### src/rtl/mcpu_ifetch.sv
// rtl/mcpu_ifetch.sv - dual-port ROM prefetch into a byte FIFO feeding decode
// Optional feature macro: MCPU_IFETCH_STALL_CNT_EN (adds stall_cnt/jump_cnt outputs)
module mcpu_ifetch #(
    parameter int IROM_ADDR_BITS = 14,
    parameter int FIFO_DEPTH     = 8
) (
    input  logic                      clk,
    input  logic                      reset,
    output logic [IROM_ADDR_BITS-1:0] irom_addr0,
    output logic [IROM_ADDR_BITS-1:0] irom_addr1,
    input  logic [7:0]                irom_out0,
    input  logic [7:0]                irom_out1,
    output logic [7:0]                op_byte,
    output logic [7:0]                arg_byte,
    output logic                      op_valid,
    output logic                      arg_valid,
    output logic [IROM_ADDR_BITS-1:0] op_addr,
    input  logic                      take,
    input  logic                      take_len,
    input  logic                      jump_en,
    input  logic [IROM_ADDR_BITS-1:0] jump_addr,
`ifdef MCPU_IFETCH_STALL_CNT_EN
    output logic [15:0]               stall_cnt,
    output logic [15:0]               jump_cnt,
`endif
    output logic [1:0]                state
);

    localparam int PW = $clog2(FIFO_DEPTH);
    localparam int CW = PW + 1;

    typedef enum logic [1:0] {
        ST_REFILL = 2'd0,
        ST_RUN    = 2'd1
    } state_t;

    state_t                      state_q;
    logic [IROM_ADDR_BITS-1:0]   fetch_pc;
    logic [7:0]                  mem [FIFO_DEPTH];
    logic [PW-1:0]               rd_ptr;
    logic [PW-1:0]               wr_ptr;
    logic [PW-1:0]               rd_ptr_p1;
    logic [PW-1:0]               wr_ptr_p1;
    logic [CW-1:0]               count;
    logic [CW-1:0]               free;
    logic [CW-1:0]               push_n;
    logic [CW-1:0]               pop_n;
    logic [CW-1:0]               count_next;
    logic                        pop_ok;

    assign irom_addr0 = fetch_pc;
    assign irom_addr1 = fetch_pc + IROM_ADDR_BITS'(1);
    assign rd_ptr_p1  = rd_ptr + PW'(1);
    assign wr_ptr_p1  = wr_ptr + PW'(1);
    assign op_byte    = mem[rd_ptr];
    assign arg_byte   = mem[rd_ptr_p1];
    assign op_valid   = (count != '0);
    assign arg_valid  = (count >= CW'(2));
    assign state      = state_q;

    // Push amount depends only on start-of-cycle occupancy, so a pop never makes room for this cycle's push.
    always_comb begin
        free       = CW'(FIFO_DEPTH) - count;
        push_n     = '0;
        if (free >= CW'(2)) begin
            push_n = CW'(2);
        end else if (free == CW'(1)) begin
            push_n = CW'(1);
        end
        pop_ok     = take && (take_len ? arg_valid : op_valid);
        pop_n      = pop_ok ? (take_len ? CW'(2) : CW'(1)) : '0;
        count_next = count + push_n - pop_n;
    end

    always_ff @(posedge clk) begin
        if (reset) begin
            fetch_pc <= '0;
            op_addr  <= '0;
            count    <= '0;
            rd_ptr   <= '0;
            wr_ptr   <= '0;
            state_q  <= ST_REFILL;
            for (int i = 0; i < FIFO_DEPTH; i++) begin
                mem[i] <= 8'h00;
            end
        end else if (jump_en) begin
            fetch_pc <= jump_addr;
            op_addr  <= jump_addr;
            count    <= '0;
            rd_ptr   <= '0;
            wr_ptr   <= '0;
            state_q  <= ST_REFILL;
        end else begin
            if (push_n != '0) begin
                mem[wr_ptr] <= irom_out0;
            end
            if (push_n == CW'(2)) begin
                mem[wr_ptr_p1] <= irom_out1;
            end
            wr_ptr   <= wr_ptr + push_n[PW-1:0];
            rd_ptr   <= rd_ptr + pop_n[PW-1:0];
            fetch_pc <= fetch_pc + IROM_ADDR_BITS'(push_n);
            op_addr  <= op_addr + IROM_ADDR_BITS'(pop_n);
            count    <= count_next;
            case (state_q)
                ST_REFILL: state_q <= (count_next >= CW'(2)) ? ST_RUN : ST_REFILL;
                ST_RUN:    state_q <= (count_next <  CW'(2)) ? ST_REFILL : ST_RUN;
                default:   state_q <= ST_REFILL;
            endcase
        end
    end

`ifdef MCPU_IFETCH_STALL_CNT_EN
    // Stall is judged on legality alone, so it is counted even when a jump discards the cycle.
    always_ff @(posedge clk) begin
        if (reset) begin
            stall_cnt <= '0;
            jump_cnt  <= '0;
        end else begin
            if (take && !pop_ok && (stall_cnt != 16'hFFFF)) begin
                stall_cnt <= stall_cnt + 16'd1;
            end
            if (jump_en && (jump_cnt != 16'hFFFF)) begin
                jump_cnt <= jump_cnt + 16'd1;
            end
        end
    end
`endif

endmodule
### config.mk
export PLATFORM = asap7
export DESIGN_NAME = mcpu_ifetch
export DESIGN_NICKNAME = d
export VERILOG_FILES = /design/src/rtl/mcpu_ifetch.sv
export SDC_FILE = /design/constraint.sdc
export NUM_CORES = 1
export LEC_CHECK = 0
export ABC_CLOCK_PERIOD_IN_PS = 670
export BUFFER_PORTS_ARGS = -buffer_cell BUFx2_ASAP7_75t_R
export CELL_PAD_IN_SITES_DETAIL_PLACEMENT = 0
export CELL_PAD_IN_SITES_GLOBAL_PLACEMENT = 1
export CORE_UTILIZATION = 51
export CORNER = TC
export CTS_BUF_LIST = BUFx4_ASAP7_75t_R BUFx8_ASAP7_75t_R
export DETAILED_ROUTE_END_ITERATION = 12
export HOLD_SLACK_MARGIN = 10.0
export PLACE_DENSITY_LB_ADDON = 0.1
export SYNTH_ARGS = -nofsm -noshare
export SYNTH_HDL_FRONTEND = slang
export SYNTH_SLANG_ARGS = --single-unit
export TNS_END_PERCENT = 50
### constraint.sdc
# times in ps, capacitances in fF
create_clock -name clk -period 670 [get_ports clk]
set_clock_uncertainty 10 [all_clocks]
set_input_delay 67 -clock clk [delete_from_list [all_inputs] [get_ports clk]]
set_output_delay 67 -clock clk [all_outputs]
set_load 5 [all_outputs]
### asap7_excerpts/config.mk
# Excerpt of asap7/config.mk
# A value set with ?= is a default, which the design's own settings replace.
export DONT_USE_CELLS          = *x1p*_ASAP7* *xp*_ASAP7*
export DONT_USE_CELLS          += SDF* ICG*
export PLACE_DENSITY ?= 0.60
export MIN_ROUTING_LAYER       ?= M2
export MIN_CLK_ROUTING_LAYER   ?= M4
export MAX_ROUTING_LAYER       ?= M7
### asap7_excerpts/tech.lef
# Excerpt of asap7/lef/asap7_tech_1x_201209.lef
LAYER M1
  TYPE ROUTING ;
  DIRECTION VERTICAL ;
  PITCH 0.036 ;
  WIDTH 0.018 ;
END M1
LAYER M2
  TYPE ROUTING ;
  DIRECTION HORIZONTAL ;
  WIDTH 0.018 ;
  PITCH 0.045 0.036 ;
END M2
LAYER M3
  TYPE ROUTING ;
  DIRECTION VERTICAL ;
  PITCH 0.036 ;
  WIDTH 0.018 ;
END M3
LAYER M4
  TYPE ROUTING ;
  DIRECTION HORIZONTAL ;
  PITCH 0.048 ;
  WIDTH 0.024 ;
END M4
LAYER M5
  TYPE ROUTING ;
  DIRECTION VERTICAL ;
  PITCH 0.048 ;
  WIDTH 0.024 ;
END M5
LAYER M6
  TYPE ROUTING ;
  DIRECTION HORIZONTAL ;
  PITCH 0.064 ;
  WIDTH 0.032 ;
END M6
LAYER M7
  TYPE ROUTING ;
  DIRECTION VERTICAL ;
  PITCH 0.064 ;
  WIDTH 0.032 ;
  TYPE ROUTING ;
  DIRECTION VERTICAL ;
END M7
# Excerpt of asap7/lef/asap7sc7p5t_28_R_1x_220121a.lef
SITE asap7sc7p5t
  CLASS CORE ;
  SIZE 0.054 BY 0.270 ;
END asap7sc7p5t
### asap7_excerpts/setRC.tcl
# Excerpt of asap7/setRC.tcl
# Resistance in kohm and capacitance in fF, per um of wire. Final timing uses extracted values instead.
set_layer_rc -layer M2 -resistance 4.62311E-02 -capacitance 1.84542E-01
set_layer_rc -layer M3 -resistance 3.63251E-02 -capacitance 1.53955E-01
set_layer_rc -layer M4 -resistance 2.03083E-02 -capacitance 1.89434E-01
set_layer_rc -layer M5 -resistance 1.93005E-02 -capacitance 1.71593E-01
set_layer_rc -layer M6 -resistance 1.18619E-02 -capacitance 1.76146E-01
set_layer_rc -layer M7 -resistance 1.25311E-02 -capacitance 1.47030E-01
set_wire_rc -signal -resistance 3.23151E-02 -capacitance 1.73323E-01
set_wire_rc -clock -resistance 5.13971E-02 -capacitance 1.44549E-01
### asap7_excerpts/cells.lib
/* An excerpt, not the whole library; the values are those that the flow read. Cells: for some kinds
   of gate, the type with the most instances after synthesis of the first run. Some cells of the
   worst setup path after layout of the first run are included. Some of that path's arcs have their
   delay table, in full. Of an arc's conditions, only those that set its delay on the path are kept.
   All files have the units and conditions of the first. Other cells, attributes and tables are
   omitted. */
/* asap7/lib/NLDM/asap7sc7p5t_AO_RVT_TT_nldm_211120.lib.gz */
library (asap7sc7p5t_AO_RVT_TT_nldm_211120) {
  delay_model : table_lookup;
  capacitive_load_unit (1,ff);
  leakage_power_unit : "1pW";
  time_unit : "1ps";
  voltage_unit : "1V";
  input_threshold_pct_fall : 50;
  input_threshold_pct_rise : 50;
  nom_temperature : 25;
  nom_voltage : 0.7;
  output_threshold_pct_fall : 50;
  output_threshold_pct_rise : 50;
  slew_lower_threshold_pct_fall : 10;
  slew_lower_threshold_pct_rise : 10;
  slew_upper_threshold_pct_fall : 90;
  slew_upper_threshold_pct_rise : 90;
  operating_conditions (PVT_0P7V_25C) {
    process : 1;
    temperature : 25;
    voltage : 0.7;
  }
  lu_table_template (delay_template_7x7_x1) {
    variable_1 : input_net_transition;
    variable_2 : total_output_net_capacitance;
  }
  cell (AO222x2_ASAP7_75t_R) {
    area : 0.17496;
    leakage_power () {
      value : 205.099;
    }
    pin (Y) {
      direction : output;
      function : "(A1 * A2) + (B1 * B2) + (C1 * C2)";
    }
    pin (A1) {
      direction : input;
      capacitance : 0.547959;
      rise_capacitance : 0.540763;
      fall_capacitance : 0.547959;
    }
    pin (A2) {
      direction : input;
      capacitance : 0.514666;
      rise_capacitance : 0.51466;
      fall_capacitance : 0.514666;
    }
    pin (B1) {
      direction : input;
      capacitance : 0.544398;
      rise_capacitance : 0.537763;
      fall_capacitance : 0.544398;
    }
    pin (B2) {
      direction : input;
      capacitance : 0.499046;
      rise_capacitance : 0.499046;
      fall_capacitance : 0.497786;
    }
    pin (C1) {
      direction : input;
      capacitance : 0.589144;
      rise_capacitance : 0.589144;
      fall_capacitance : 0.588244;
    }
    pin (C2) {
      direction : input;
      capacitance : 0.545787;
      rise_capacitance : 0.545787;
      fall_capacitance : 0.538596;
    }
  }
  cell (AOI21x1_ASAP7_75t_R) {
    area : 0.11664;
    pin (Y) {
      direction : output;
      function : "(!A1 * !B) + (!A2 * !B)";
      timing () {
        related_pin : "B";
        timing_sense : negative_unate;
        timing_type : combinational;
        when : "(A1 * !A2)";
        cell_rise (delay_template_7x7_x1) {
          index_1 ("5, 10, 20, 40, 80, 160, 320");
          index_2 ("0.36, 0.72, 1.44, 2.88, 5.76, 11.52, 23.04");
          values ( \
            "8.80199, 10.2761, 13.1697, 18.8431, 30.0584, 52.3643, 96.8933", \
            "10.3047, 11.7541, 14.7002, 20.4118, 31.6265, 53.9589, 98.4339", \
            "13.0771, 14.8806, 17.9231, 23.5692, 34.8207, 57.2122, 101.641", \
            "16.8376, 19.17, 23.2923, 30.0869, 41.5055, 63.7484, 108.211", \
            "21.7051, 24.8988, 30.3837, 39.5375, 54.1464, 77.5279, 121.396", \
            "28.1571, 32.4026, 39.7459, 52.1511, 71.3536, 102.296, 149.052", \
            "36.7224, 42.3474, 52.0501, 68.4358, 94.4841, 135.466, 197.9" \
          );
        }
      }
    }
    pin (A1) {
      direction : input;
      capacitance : 1.11252;
      rise_capacitance : 1.09883;
      fall_capacitance : 1.11252;
    }
    pin (A2) {
      direction : input;
      capacitance : 0.963289;
      rise_capacitance : 0.963289;
      fall_capacitance : 0.962465;
    }
    pin (B) {
      direction : input;
      capacitance : 1.13437;
      rise_capacitance : 1.13437;
      fall_capacitance : 1.1324;
    }
  }
}
/* asap7/lib/NLDM/asap7sc7p5t_INVBUF_RVT_TT_nldm_220122.lib.gz */
library (asap7sc7p5t_INVBUF_RVT_TT_nldm_211120) {
  lu_table_template (delay_template_7x7_x1) {
    variable_1 : input_net_transition;
    variable_2 : total_output_net_capacitance;
  }
  cell (BUFx2_ASAP7_75t_R) {
    area : 0.0729;
    leakage_power () {
      value : 136.426;
    }
    pin (Y) {
      direction : output;
      function : "A";
    }
    pin (A) {
      direction : input;
      capacitance : 0.534279;
      rise_capacitance : 0.534279;
      fall_capacitance : 0.53423;
    }
  }
  cell (BUFx6f_ASAP7_75t_R) {
    area : 0.1458;
    pin (Y) {
      direction : output;
      function : "A";
      timing () {
        related_pin : "A";
        timing_sense : positive_unate;
        timing_type : combinational;
        cell_rise (delay_template_7x7_x1) {
          index_1 ("5, 10, 20, 40, 80, 160, 320");
          index_2 ("2.88, 5.76, 11.52, 23.04, 46.08, 92.16, 184.32");
          values ( \
            "14.6889, 17.1104, 21.3629, 29.3102, 44.8283, 75.684, 137.297", \
            "16.4199, 18.8364, 23.095, 31.0416, 46.5694, 77.4367, 139.047", \
            "19.7255, 22.1322, 26.3731, 34.3126, 49.7557, 80.5637, 142.182", \
            "24.7103, 27.1907, 31.4782, 39.4574, 54.9336, 85.8037, 147.427", \
            "31.5073, 34.1041, 38.4662, 46.4557, 61.9693, 92.7839, 154.335", \
            "40.4254, 43.3018, 47.886, 55.9021, 71.342, 102.21, 164.215", \
            "51.7087, 55.0676, 60.1395, 68.4044, 83.7605, 114.497, 176.085" \
          );
        }
      }
    }
    pin (A) {
      direction : input;
      capacitance : 1.20287;
      rise_capacitance : 1.20169;
      fall_capacitance : 1.20287;
    }
  }
  cell (INVx1_ASAP7_75t_R) {
    area : 0.04374;
    leakage_power () {
      value : 51.1588;
    }
    pin (Y) {
      direction : output;
      function : "!A";
    }
    pin (A) {
      direction : input;
      capacitance : 0.619928;
      rise_capacitance : 0.619928;
      fall_capacitance : 0.619647;
    }
  }
}
/* asap7/lib/NLDM/asap7sc7p5t_SEQ_RVT_TT_nldm_220123.lib */
library (asap7sc7p5t_SEQ_RVT_TT_nldm_220123) {
  cell (DFFHQNx1_ASAP7_75t_R) {
    area : 0.2916;
    leakage_power () {
      value : 229.737;
    }
    pin (QN) {
      direction : output;
      function : "IQN";
    }
    pin (CLK) {
      direction : input;
      capacitance : 0.474736;
      rise_capacitance : 0.474467;
      fall_capacitance : 0.474736;
    }
    pin (D) {
      direction : input;
      capacitance : 0.558822;
      rise_capacitance : 0.558822;
      fall_capacitance : 0.555706;
    }
    ff (IQN,IQNN) {
      clocked_on : "CLK";
      next_state : "!D";
    }
  }
}
* The excerpt's cells in the synthesized netlist of the first run *
instances and area
  cell              number  area (sq um)
  INVx1             113     4.943
  DFFHQNx1          103     30.035
  AO222x2           64      11.197
  BUFx2             45      3.280
  AOI21x1           5       0.583
  BUFx6f            2       0.292
  other types (32)  383     42.865
  all cells         715     93.195

* Worst setup path after layout of the first run, arc by arc *
Loads are pin plus wire capacitance. Wire resistance can move a delay away from a plain table lookup.

launch
  path type = flip-flop to output port
  clock arrival at the launching flip-flop = 65.7 ps

arcs
  cell      timing arc  edge in and out  input wire delay (ps)  slew at the input (ps)  fanout  load capacitance (fF)  cell delay (ps)  arrival at the output (ps)
  DFFHQNx2  CLK->QN     rise->rise       0.0                    27.3                    1       1.22                   60.2             126.0
  BUFx6f    A->Y        rise->rise       0.0                    19.8                    80      67.93                  38.4             164.4
  INVx1     A->Y        rise->fall       46.5                   178.3                   13      12.88                  99.7             310.7
  AO21x1    A1->Y       fall->fall       1.8                    126.7                   2       2.05                   49.2             361.7
  OA22x2    B1->Y       fall->fall       0.2                    21.3                    1       0.54                   28.0             389.9
  OA211x2   C->Y        fall->fall       0.1                    13.8                    1       1.65                   40.5             430.5
  AOI21x1   B->Y        fall->rise       0.3                    18.4                    1       0.65                   14.1             444.8
  BUFx2     A->Y        rise->rise       0.1                    16.5                    1       5.15                   28.9             473.8

at the end point
  arrival time = 474.2 ps
  data required time = 593.0 ps
  path slack = 118.8 ps

==> flow_metrics.env, run 1 <==
export IMPL_reg2reg_depth=9
export IMPL_cts_sinks=103
export IMPL_grt_ovfl_total=0
export IMPL_drt_total_wl_mm=2.244
export IMPL_fillers=948
export IMPL_synth_warning_count=1
export IMPL_r2r_end="op_addr[13]$_SDFF_PP0_"
export IMPL_area_sequential_um2=30.05
export IMPL_synthDominantAreaCellType="DFFHQNx1"
export IMPL_synthMostInstantiatedCell="INVx1"
export IMPL_worst_skew_pair_late_latency_ps=66
export IMPL_drive_gt1_share_pct=43.38
export IMPL_clock_tree_buffer_depth=2
export IMPL_antenna_left=0
export IMPL_dieWidth_um=15.52
export IMPL_power_leakage_uw=0.09380
export IMPL_fin_tns_setup_ps=0
export IMPL_final_min_period_over_clock_period_pct=82.27
export IMPL_synth_area_um2=93.20
export IMPL_synth_top_cells_by_count="INVx1, DFFHQNx1, AO222x2"
export IMPL_synth_fp_nets=752
export IMPL_area_growth_syn_to_layout_pct=9.496
export IMPL_syn_inst=715
export IMPL_firstDrtPassIters=5
export IMPL_hold_violations=0
export IMPL_port_buffers=95
export IMPL_worstHoldStart="jump_addr[1]"
export IMPL_worstSetupStartpoint="rd_ptr[1]$_SDFF_PP0_"
export IMPL_rsz0062_at_grt="false"
export IMPL_cts_setup_buffers=0
export IMPL_nNetsFinal=818
export IMPL_routed_via_count=7408
export IMPL_power_ir_vdd_worst_mv=1.303
export IMPL_synthFlopType="DFFHQNx1"
export IMPL_cts_hold_buffers=7
export IMPL_clk_transition_reported_paths_ps=28
export IMPL_worst_hold_path_endpoint="irom_addr0[1]$_SDFF_PP0_"
export IMPL_worst_reg2reg_setup_slack_ps=186
export IMPL_synth_area_leaders="DFFHQNx1, AO222x2, INVx1"
export IMPL_critical_path_max_fanout=80
export IMPL_grt_start_max_net_pins=81
export IMPL_cts_htree_levels=3
export IMPL_cts_tree="done"
export IMPL_clock_buffer_count_from_cts=9
export IMPL_worst_setup_path_start_kind="register"
export IMPL_min_path_type="in2reg"
export IMPL_ctsRootBufferMaster="BUFx4"
export IMPL_post_cts_resized=0
export IMPL_synth_lib_cells_used_distinct=38
export IMPL_ys_seq_area_share_pct=32.23
export IMPL_m3RoutedLength_mm=1.080
export IMPL_syn_area_cell_um2=0.1303
export IMPL_wl_m4_um=252
export IMPL_die_area_um2=240.8
export IMPL_grt_pass1_vias=6680
export IMPL_core_outline_area_um2=177.9
export IMPL_cap_viol_max_count=0
export IMPL_avgRoutedWirePerCell_um=2.538
export IMPL_setup_worst_path_end_class="primary output"
export IMPL_worst_hold_slack_ps=15.11
export IMPL_min_path_cells=3
export IMPL_antenna_cells=0
export IMPL_top_level_ports=97
export IMPL_grt_pass1_wl_mm=3.411
export IMPL_grt_use_total_pct=11.04
export IMPL_crit_type="reg2out"
export IMPL_outcome="finished, final reports clean"
export IMPL_drt_iter0_markers=271
export IMPL_worstPathArrival_ps=474
export IMPL_drt_m2_wl_um=834
export IMPL_timing_critical_path_required_ps=593
export IMPL_pwr_density_cell_mw_per_mm2=4002
export IMPL_worst_r2r_startpoint="count[2]$_SDFF_PP0_"
export IMPL_timing_final_setup_violations=0
export IMPL_dieHeight_um=15.52
export IMPL_max_freq_mhz=1814
export IMPL_drt_vias_per_instance=8.380
export IMPL_postSynthRegisterBits=103
export IMPL_min_period_ps=551.2
export IMPL_synth_async_reset_ratio_pct=0
export IMPL_detailedPlacementHpwl_mm=1.549
export IMPL_count_of_final_max_slew_check_failures=0
export IMPL_worst_slew_pin_slew_ps=204.0
export IMPL_num_rows=49
export IMPL_post_synth_top_area_fraction_pct=32.23
export IMPL_initial_standard_cell_utilization_of_the_core_pct=52.39
export IMPL_multi_input_comb_area_um2=54.15
export IMPL_drc_errors=0
export IMPL_place_gp_congestion=0.5577
export IMPL_timing_max_slew_rel_slack_pct=36.24
[critical path, cell delays in order, from the launching register on]
cell,delay [ps]
DFFHQNx2,60
BUFx6f,38
INVx1,100
AO21x1,49
OA22x2,28
OA211x2,40
AOI21x1,14
BUFx2,29
[layout make-up]
cell class | count | share of cell area (%)
clock buffer | 13 | 1.586
clock inverter | 3 | 0.4715
inverter | 113 | 4.844
multi-input combinational | 446 | 53.06
sequential | 103 | 29.45
tap | 98 | 2.800
tie | 1 | 0.04286
timing repair buffer | 107 | 7.744
[layer usage]
layer  global-route usage, %  part of all wire [%]  vias up
M2                     25.10                    37     4029
M7                         0                     0        -
M5                     3.391                   3.4        0
M4                     2.955                    11       75
M3                     22.22                    48      573
M6                         0                     0        0
M1                         -                     -     2731
[power breakdown]
part	switching, uW	total (uW)	internal, uW
Sequential	9.67	201	191
Clock	62.2	109	46.7
Combinational	54.6	98.8	44.2
Total	126	408	282
[placed cells by master, fill, tap and decap left out, types with 11 or more instances in the layout]
cell | netlist | final
AND2x2 | 44 | 44
AND3x1 | 18 | 18
AND4x1 | 14 | 14
AO21x1 | 40 | 40
AO221x1 | 13 | 13
AO222x2 | 64 | 64
AO32x1 | 11 | 11
BUFx2 | 45 | 104
DFFHQNx1 | 103 | 102
INVx1 | 113 | 113
NAND2x1 | 43 | 43
NOR2x1 | 20 | 20
OA211x2 | 27 | 27
OA21x2 | 27 | 27
OR3x1 | 29 | 29
XNOR2x2 | 20 | 20
[cell families after synthesis]
logic type | after synthesis | synth area share, %
AND/OR/NAND/NOR | 213 | 24.31
AO/OA/AOI/OAI | 205 | 28.85
buffers and inverters | 165 | 9.621
flip-flops | 103 | 32.23
XOR/XNOR | 26 | 4.506
adder cells (fa/ha/maj) | 2 | 0.4380
other | 1 | 0.04693
[sequential cells by signal, summed over array words and instances, names as in the netlist]
| name | cells |
|---|---|
| state | 1 |
| op_addr | 14 |
| rd_ptr | 3 |
| wr_ptr | 3 |
| mem | 64 |
| count | 4 |
| irom_addr0 | 14 |
[stage by stage]
step	setup slack (ps)	utilization, %	instances	instance area [um2]	total power (uW)
after detailed placement	184.3	55.82	859	99.29	306.1
after CTS	146.6	57.28	882	101.9	408.6
final	118.8	57.36	884	102.0	408.3
after global placement	195.4	55.82	859	99.29	305.4
after global routing	114.1	57.36	884	102.0	418.5
after floorplan	208.7	-	715	93.20	284.4
[worst max path at each step]
| stage | to | slack, ps | depth (start not counted) |
|---|---|---|---|
| floorplan | count[3]$_SDFF_PP0_ | 209 | 13 |
| global placement | count[3]$_SDFF_PP0_ | 195 | 10 |
| detailed placement | count[3]$_SDFF_PP0_ | 184 | 10 |
| CTS | arg_byte[7] | 147 | 7 |
| global route | arg_byte[7] | 114 | 7 |
| finish | arg_byte[7] | 119 | 7 |
No activity file was read; power rests on OpenSTA's default activity.
==> run 2: changes to the inputs <==
Settings changed: ABC_CLOCK_PERIOD_IN_PS 670 to 540, CORE_UTILIZATION 51 to 47.
Clock period 670 ps to 540 ps, I/O delays scaled along.
==> run 2 against run 1 <==
  * Sequential share of layout area decreased by 0.41 points
  * Worst setup slack got worse by 82 ps
  * Register-to-register slack got worse by 110 ps
  * Core utilization decreased by 3.8 points
  * Cell count increased by 2.8%
  * First-iteration DRC count decreased by 16%
  * Total power increased by 24%
  * Die area increased by 7.4%
  * Combinational power increased by 29%
  * Sequential power increased by 23%
  * Count of clock-buffer cells in the layout increased by 1
  * Critical path type unchanged
==> flow_metrics.env, run 2 (synthesis gave the netlist of run 1 again) <==
export IMPL_outcome="finished, final reports clean"
export IMPL_antenna_cells=0
export IMPL_final_min_period_over_clock_period_pct=93.23
export IMPL_avgRoutedWirePerCell_um=2.582
export IMPL_cts_tree="done"
export IMPL_firstDrtPassIters=6
export IMPL_clock_buffer_count_from_cts=9
export IMPL_mostFrequentLayoutCells="BUFx2, INVx1, DFFHQNx1"
export IMPL_worstSetupStartpoint="rd_ptr[1]$_SDFF_PP0_"
export IMPL_worst_skew_pair_late_latency_ps=68
export IMPL_ctsRootBufferMaster="BUFx4"
export IMPL_cts_htree_levels=3
export IMPL_drt_vias_per_instance=8.204
export IMPL_min_path_cells=3
export IMPL_power_ir_vdd_worst_mv=1.250
export IMPL_layout_commonest_cell="BUFx2"
export IMPL_worstPathBufferInverterCount=2
export IMPL_setup_worst_path_end_class="primary output"
export IMPL_crit_type="reg2out"
export IMPL_worst_r2r_startpoint="count[3]$_SDFF_PP0_"
export IMPL_cap_viol_max_count=0
export IMPL_worstHoldStart="jump_addr[8]"
export IMPL_count_of_final_max_slew_check_failures=0
export IMPL_worst_slew_pin_slew_ps=157.1
export IMPL_dieWidth_um=16.08
export IMPL_fin_tns_setup_ps=0
export IMPL_hold_violations=0
export IMPL_max_freq_mhz=1986
export IMPL_drc_errors=0
export IMPL_timing_final_setup_violations=0
export IMPL_critical_path_top_delay_family="compound AO/OA/AOI/OAI gates"
export IMPL_reg2reg_depth=10
export IMPL_timing_max_slew_rel_slack_pct=50.92
export IMPL_timing_critical_path_required_ps=476
export IMPL_grt_pass1_vias=6655
export IMPL_grt_use_total_pct=10.75
export IMPL_nNetsFinal=839
export IMPL_drive_gt1_share_pct=44.86
export IMPL_worstPathArrival_ps=439
export IMPL_drt_total_wl_mm=2.347
export IMPL_die_area_um2=258.6
export IMPL_top_level_ports=97
export IMPL_grt_ovfl_total=0
export IMPL_worst_setup_path_start_kind="register"
export IMPL_cts_sinks=103
export IMPL_crit_chain="INVx1 > AO21x1 > OA22x2 > OA211x2 > AOI21x1 > BUFx2"
export IMPL_detailedPlacementHpwl_mm=1.618
export IMPL_power_leakage_uw=0.09598
export IMPL_area_growth_syn_to_layout_pct=11.05
export IMPL_dieHeight_um=16.08
export IMPL_crit_cells=6
export IMPL_pwr_density_cell_mw_per_mm2=4897
export IMPL_cts_setup_buffers=0
export IMPL_clk_transition_reported_paths_ps=29
export IMPL_layout_core_utilization_pct=53.53
export IMPL_grt_pass1_wl_mm=3.530
export IMPL_min_path_type="in2reg"
export IMPL_register_ranked_first_by_flip_flop_count="mem"
export IMPL_clock_tree_buffer_depth=2
export IMPL_cp_slowest_stage_delay_ps=120
export IMPL_place_gp_congestion=0.5808
export IMPL_initial_standard_cell_utilization_of_the_core_pct=48.20
export IMPL_antenna_left=0
export IMPL_routed_via_count=7457
export IMPL_rsz0062_at_grt="false"
export IMPL_largest_reg_flops=64
export IMPL_num_rows=51
export IMPL_drt_iter0_markers=227
export IMPL_core_outline_area_um2=193.3
export IMPL_crit_path_slowest_cell="DFFHQNx2"
export IMPL_grt_start_max_net_pins=43
export IMPL_critical_path_max_fanout=33
export IMPL_port_buffers=95
export IMPL_min_period_ps=503.4
## run 2: cell types whose count changed in the layout (fill, tap and decap cells not counted), sizes merged
cell / before / now
BUF: 120 / 142
CKINVDC: 1 / 0
## run 2: worst paths after layout
kind / end / slack (ps)
setup reg to reg: count[3]$_SDFF_PP0_ / 75
setup / recovery: arg_byte[7] / 37
hold reg to reg: mem[5][3]$_DFFE_PP_ / 60
hold / removal: op_addr[8]$_SDFF_PP0_ / 13
## run 2: worst min-delay path, stage by stage
cell	delay, ps
BUFx2	15
BUFx2	19
AO32x1	19
## run 2: area by class of cell
cell class	count	area (um2)
Sequential cell	103	30.05
Inverter	113	4.943
Clock inverter	2	0.1604
Tie cell	1	0.04374
Fill cell	1008	89.84
Clock buffer	14	1.648
Timing Repair Buffer	128	9.521
Multi-Input combinational cell	446	54.15
Tap cell	102	2.974
## run 2: what timing repair did
item                      in CTS  in global routing
hold endpoints to repair      20                  8
resized for setup              0                  0
hold buffers                  13                  7
## run 2: per-stage QoR
step                      hold slack (ps)  setup WS (ps)  instances  total power, uW  cell area [um2]
after floorplan                     50.96          78.72        715            352.9            93.20
after global placement              59.60          82.38        873            380.9            100.2
after detailed placement            59.21          74.08        873            381.4            100.2
after CTS                           10.05          37.84        902            506.2            103.0
after global routing                10.04          22.78        909            518.6            103.5
final                               12.63          36.57        909            506.8            103.5
## run 2: routing by layer
layer / track usage [%] / routed length [um]
M2: 24.03 / 868
M3: 22.40 / 1168
M4: 2.605 / 237
M5: 2.954 / 72
M6: 0 / 0
M7: 0 / 0
## run 2: where the power goes
part	internal (uW)	total, uW	switching, uW
sequential	237	248	10.9
combinational	56.8	127	69.7
clock	56.9	132	75.6
==> run 3: changes to the inputs <==
Settings changed: CTS_BUF_LIST BUFx4_ASAP7_75t_R BUFx8_ASAP7_75t_R to not set, SLEW_MARGIN set to 30.
==> run 3 against run 2 <==
  * Sequential power is essentially flat
  * Critical endpoint unchanged
  * Count of clock-buffer cells in the layout grew 1
  * Core utilization shrank 0.091 points
  * Highest routed layer unchanged
  * Non-clock buffer count shrank 4
  * Largest cell class unchanged
  * Critical path depth is the same
==> flow_metrics.env, run 3 (synthesis gave the netlist of run 1 again) <==
export IMPL_outcome="finished, final reports clean"
export IMPL_clock_buffer_count_from_cts=9
export IMPL_crit_type="reg2out"
export IMPL_drt_total_wl_mm=2.352
export IMPL_fin_tns_setup_ps=0
export IMPL_rsz0062_at_grt="false"
export IMPL_cap_viol_max_count=0
export IMPL_worst_r2r_startpoint="count[3]$_SDFF_PP0_"
export IMPL_total_power_uw=512.4
export IMPL_place_detailed_instances=873
export IMPL_grt_pass1_wl_mm=3.520
export IMPL_wl_m4_um=226
export IMPL_power_switching_share_pct=30.44
export IMPL_timing_critical_path_required_ps=476
export IMPL_worst_slew_pin_slew_ps=156.8
export IMPL_drt_vias_per_instance=8.266
export IMPL_cts_htree_levels=3
export IMPL_pre_cts_ws_ps=74.08
export IMPL_setup_worst_path_end_class="primary output"
export IMPL_critical_path_max_fanout=33
export IMPL_initial_standard_cell_utilization_of_the_core_pct=48.20
export IMPL_area_sequential_um2=30.05
export IMPL_worst_setup_path_start_kind="register"
export IMPL_antenna_left=0
export IMPL_worst_reg2reg_setup_slack_ps=75
export IMPL_register_ranked_first_by_flip_flop_count="mem"
export IMPL_firstDrtPassIters=4
export IMPL_drt_iter0_markers=293
export IMPL_nNetsFinal=835
export IMPL_timing_final_setup_violations=0
export IMPL_worstHoldStart="jump_addr[7]"
export IMPL_ctsRootBufferMaster="BUFx4"
export IMPL_dieHeight_um=16.08
export IMPL_grt_ovfl_total=0
export IMPL_power_leakage_uw=0.09591
export IMPL_count_of_final_max_slew_check_failures=0
export IMPL_power_share_clock_pct=27.0
export IMPL_detailedPlacementHpwl_mm=1.618
export IMPL_mostFrequentLayoutCells="INVx1, BUFx2, DFFHQNx1"
export IMPL_clock_tree_buffer_depth=2
export IMPL_grt_most_used_layer="M2"
export IMPL_core_outline_area_um2=193.3
export IMPL_gr_usage_m2_pct=24.03
export IMPL_drt_m2_wl_um=888
export IMPL_max_freq_mhz=1996
export IMPL_worstPathArrival_ps=437
export IMPL_pwr_share_comb_pct=24.6
export IMPL_grt_pass1_vias=6652
export IMPL_m3RoutedLength_mm=1.172
export IMPL_min_path_cells=3
export IMPL_power_net_switching_uw=156.0
export IMPL_avgRoutedWirePerCell_um=2.599
export IMPL_drive_gt1_share_pct=44.58
export IMPL_place_gp_congestion=0.5808
export IMPL_area_growth_syn_to_layout_pct=10.86
export IMPL_top_level_ports=97
export IMPL_antenna_cells=0
export IMPL_routed_via_count=7481
export IMPL_layoutNonFillerInstCount=905
export IMPL_pwr_density_cell_mw_per_mm2=4960
export IMPL_hold_violations=0
export IMPL_dieWidth_um=16.08
export IMPL_power_ir_vdd_worst_mv=1.727
export IMPL_largest_reg_flops=64
export IMPL_fillers=1009
export IMPL_die_area_um2=258.6
export IMPL_r2r_end="count[3]$_SDFF_PP0_"
export IMPL_min_period_ps=501.0
export IMPL_worst_hold_path_endpoint="op_addr[7]$_SDFF_PP0_"
export IMPL_port_buffers=95
export IMPL_power_frac_seq_pct=48.4
export IMPL_post_cts_resized=0
export IMPL_multi_input_comb_area_um2=54.15
export IMPL_internal_power_uw=356.3
export IMPL_grt_start_max_net_pins=43
export IMPL_reg2reg_depth=10
export IMPL_min_path_type="in2reg"
export IMPL_cts_sinks=103
export IMPL_worst_skew_pair_late_latency_ps=67
export IMPL_cts_tree="done"
export IMPL_grt_use_total_pct=10.68
export IMPL_gr_usage_m4_pct=2.515
export IMPL_setup_slack_ps=39.03
export IMPL_final_min_period_over_clock_period_pct=92.77
export IMPL_num_rows=51
export IMPL_drc_errors=0
export IMPL_timing_max_slew_rel_slack_pct=51.00
export IMPL_clk_transition_reported_paths_ps=30
export IMPL_grt_m3_usage_pct=22.37
[run 3: cell types whose count changed in the layout (fill, tap and decap cells not counted), sizes merged]
| cell | change |
|---|---|
| BUF | -3 |
| INV | -1 |
[run 3: stage by stage]
step | util (%) | area (um2) | hold slack (ps)
2_1_floorplan | - | 93.20 | 50.96
3_3_place_gp | 51.84 | 100.2 | 59.60
3_5_place_dp | 51.84 | 100.2 | 59.21
4_1_cts | 53.25 | 102.9 | 10.11
5_1_grt | 53.44 | 103.3 | 10.24
6_report | 53.44 | 103.3 | 13.28
[run 3: power by group through the flow]
| stage | clock [uW] | combinational [uW] | sequential [uW] |
|---|---|---|---|
| 6_report | 138 | 126 | 248 |
| 5_1_grt | 145 | 131 | 249 |
| 4_1_cts | 139 | 126 | 248 |
| 3_5_place_dp | 0 | 124 | 258 |
| 3_3_place_gp | 0 | 123 | 257 |
| 2_1_floorplan | 0 | 98.3 | 255 |
[run 3: layout make-up]
cell class / instances / share of cell area [%]
clock inverter: 1 / 0.07056
inverter: 113 / 4.784
sequential: 103 / 29.09
multi-input combinational: 446 / 52.41
timing repair buffer: 124 / 8.933
tap: 102 / 2.879
clock buffer: 15 / 1.792
tie: 1 / 0.04234
[run 3: how the worst max path moves through the flow]
stage,startpoint,end,slack (ps),cells past startpoint
2_1_floorplan,count[1]$_SDFF_PP0_,count[3]$_SDFF_PP0_,79,13
3_3_place_gp,count[3]$_SDFF_PP0_,count[3]$_SDFF_PP0_,82,10
3_5_place_dp,count[3]$_SDFF_PP0_,count[3]$_SDFF_PP0_,74,10
4_1_cts,rd_ptr[1]$_SDFF_PP0_,arg_byte[7],38,6
5_1_grt,rd_ptr[1]$_SDFF_PP0_,arg_byte[7],22,6
6_report,rd_ptr[1]$_SDFF_PP0_,arg_byte[7],39,6
[run 3: per-layer routing]
metal	part of all wire [%]	up-vias
M4	9.6	73
M1	-	2765
M6	0	0
M7	0	-
M5	2.8	0
M2	38	4109
M3	50	534
[run 3: critical path, cell delays in order (launching register included)]
cell and delay (ps):
DFFHQNx2 121, INVx1 87, AO21x1 46, OA22x2 28, OA211x2 39, AOI21x1 13
BUFx2 29
[run 3: timing repair]
action / CTS / global route
hold buffers: 11 / 5
hold endpoints to repair: 20 / 7
setup buffers: 0 / 0
setup endpoints to repair: 0 / 0
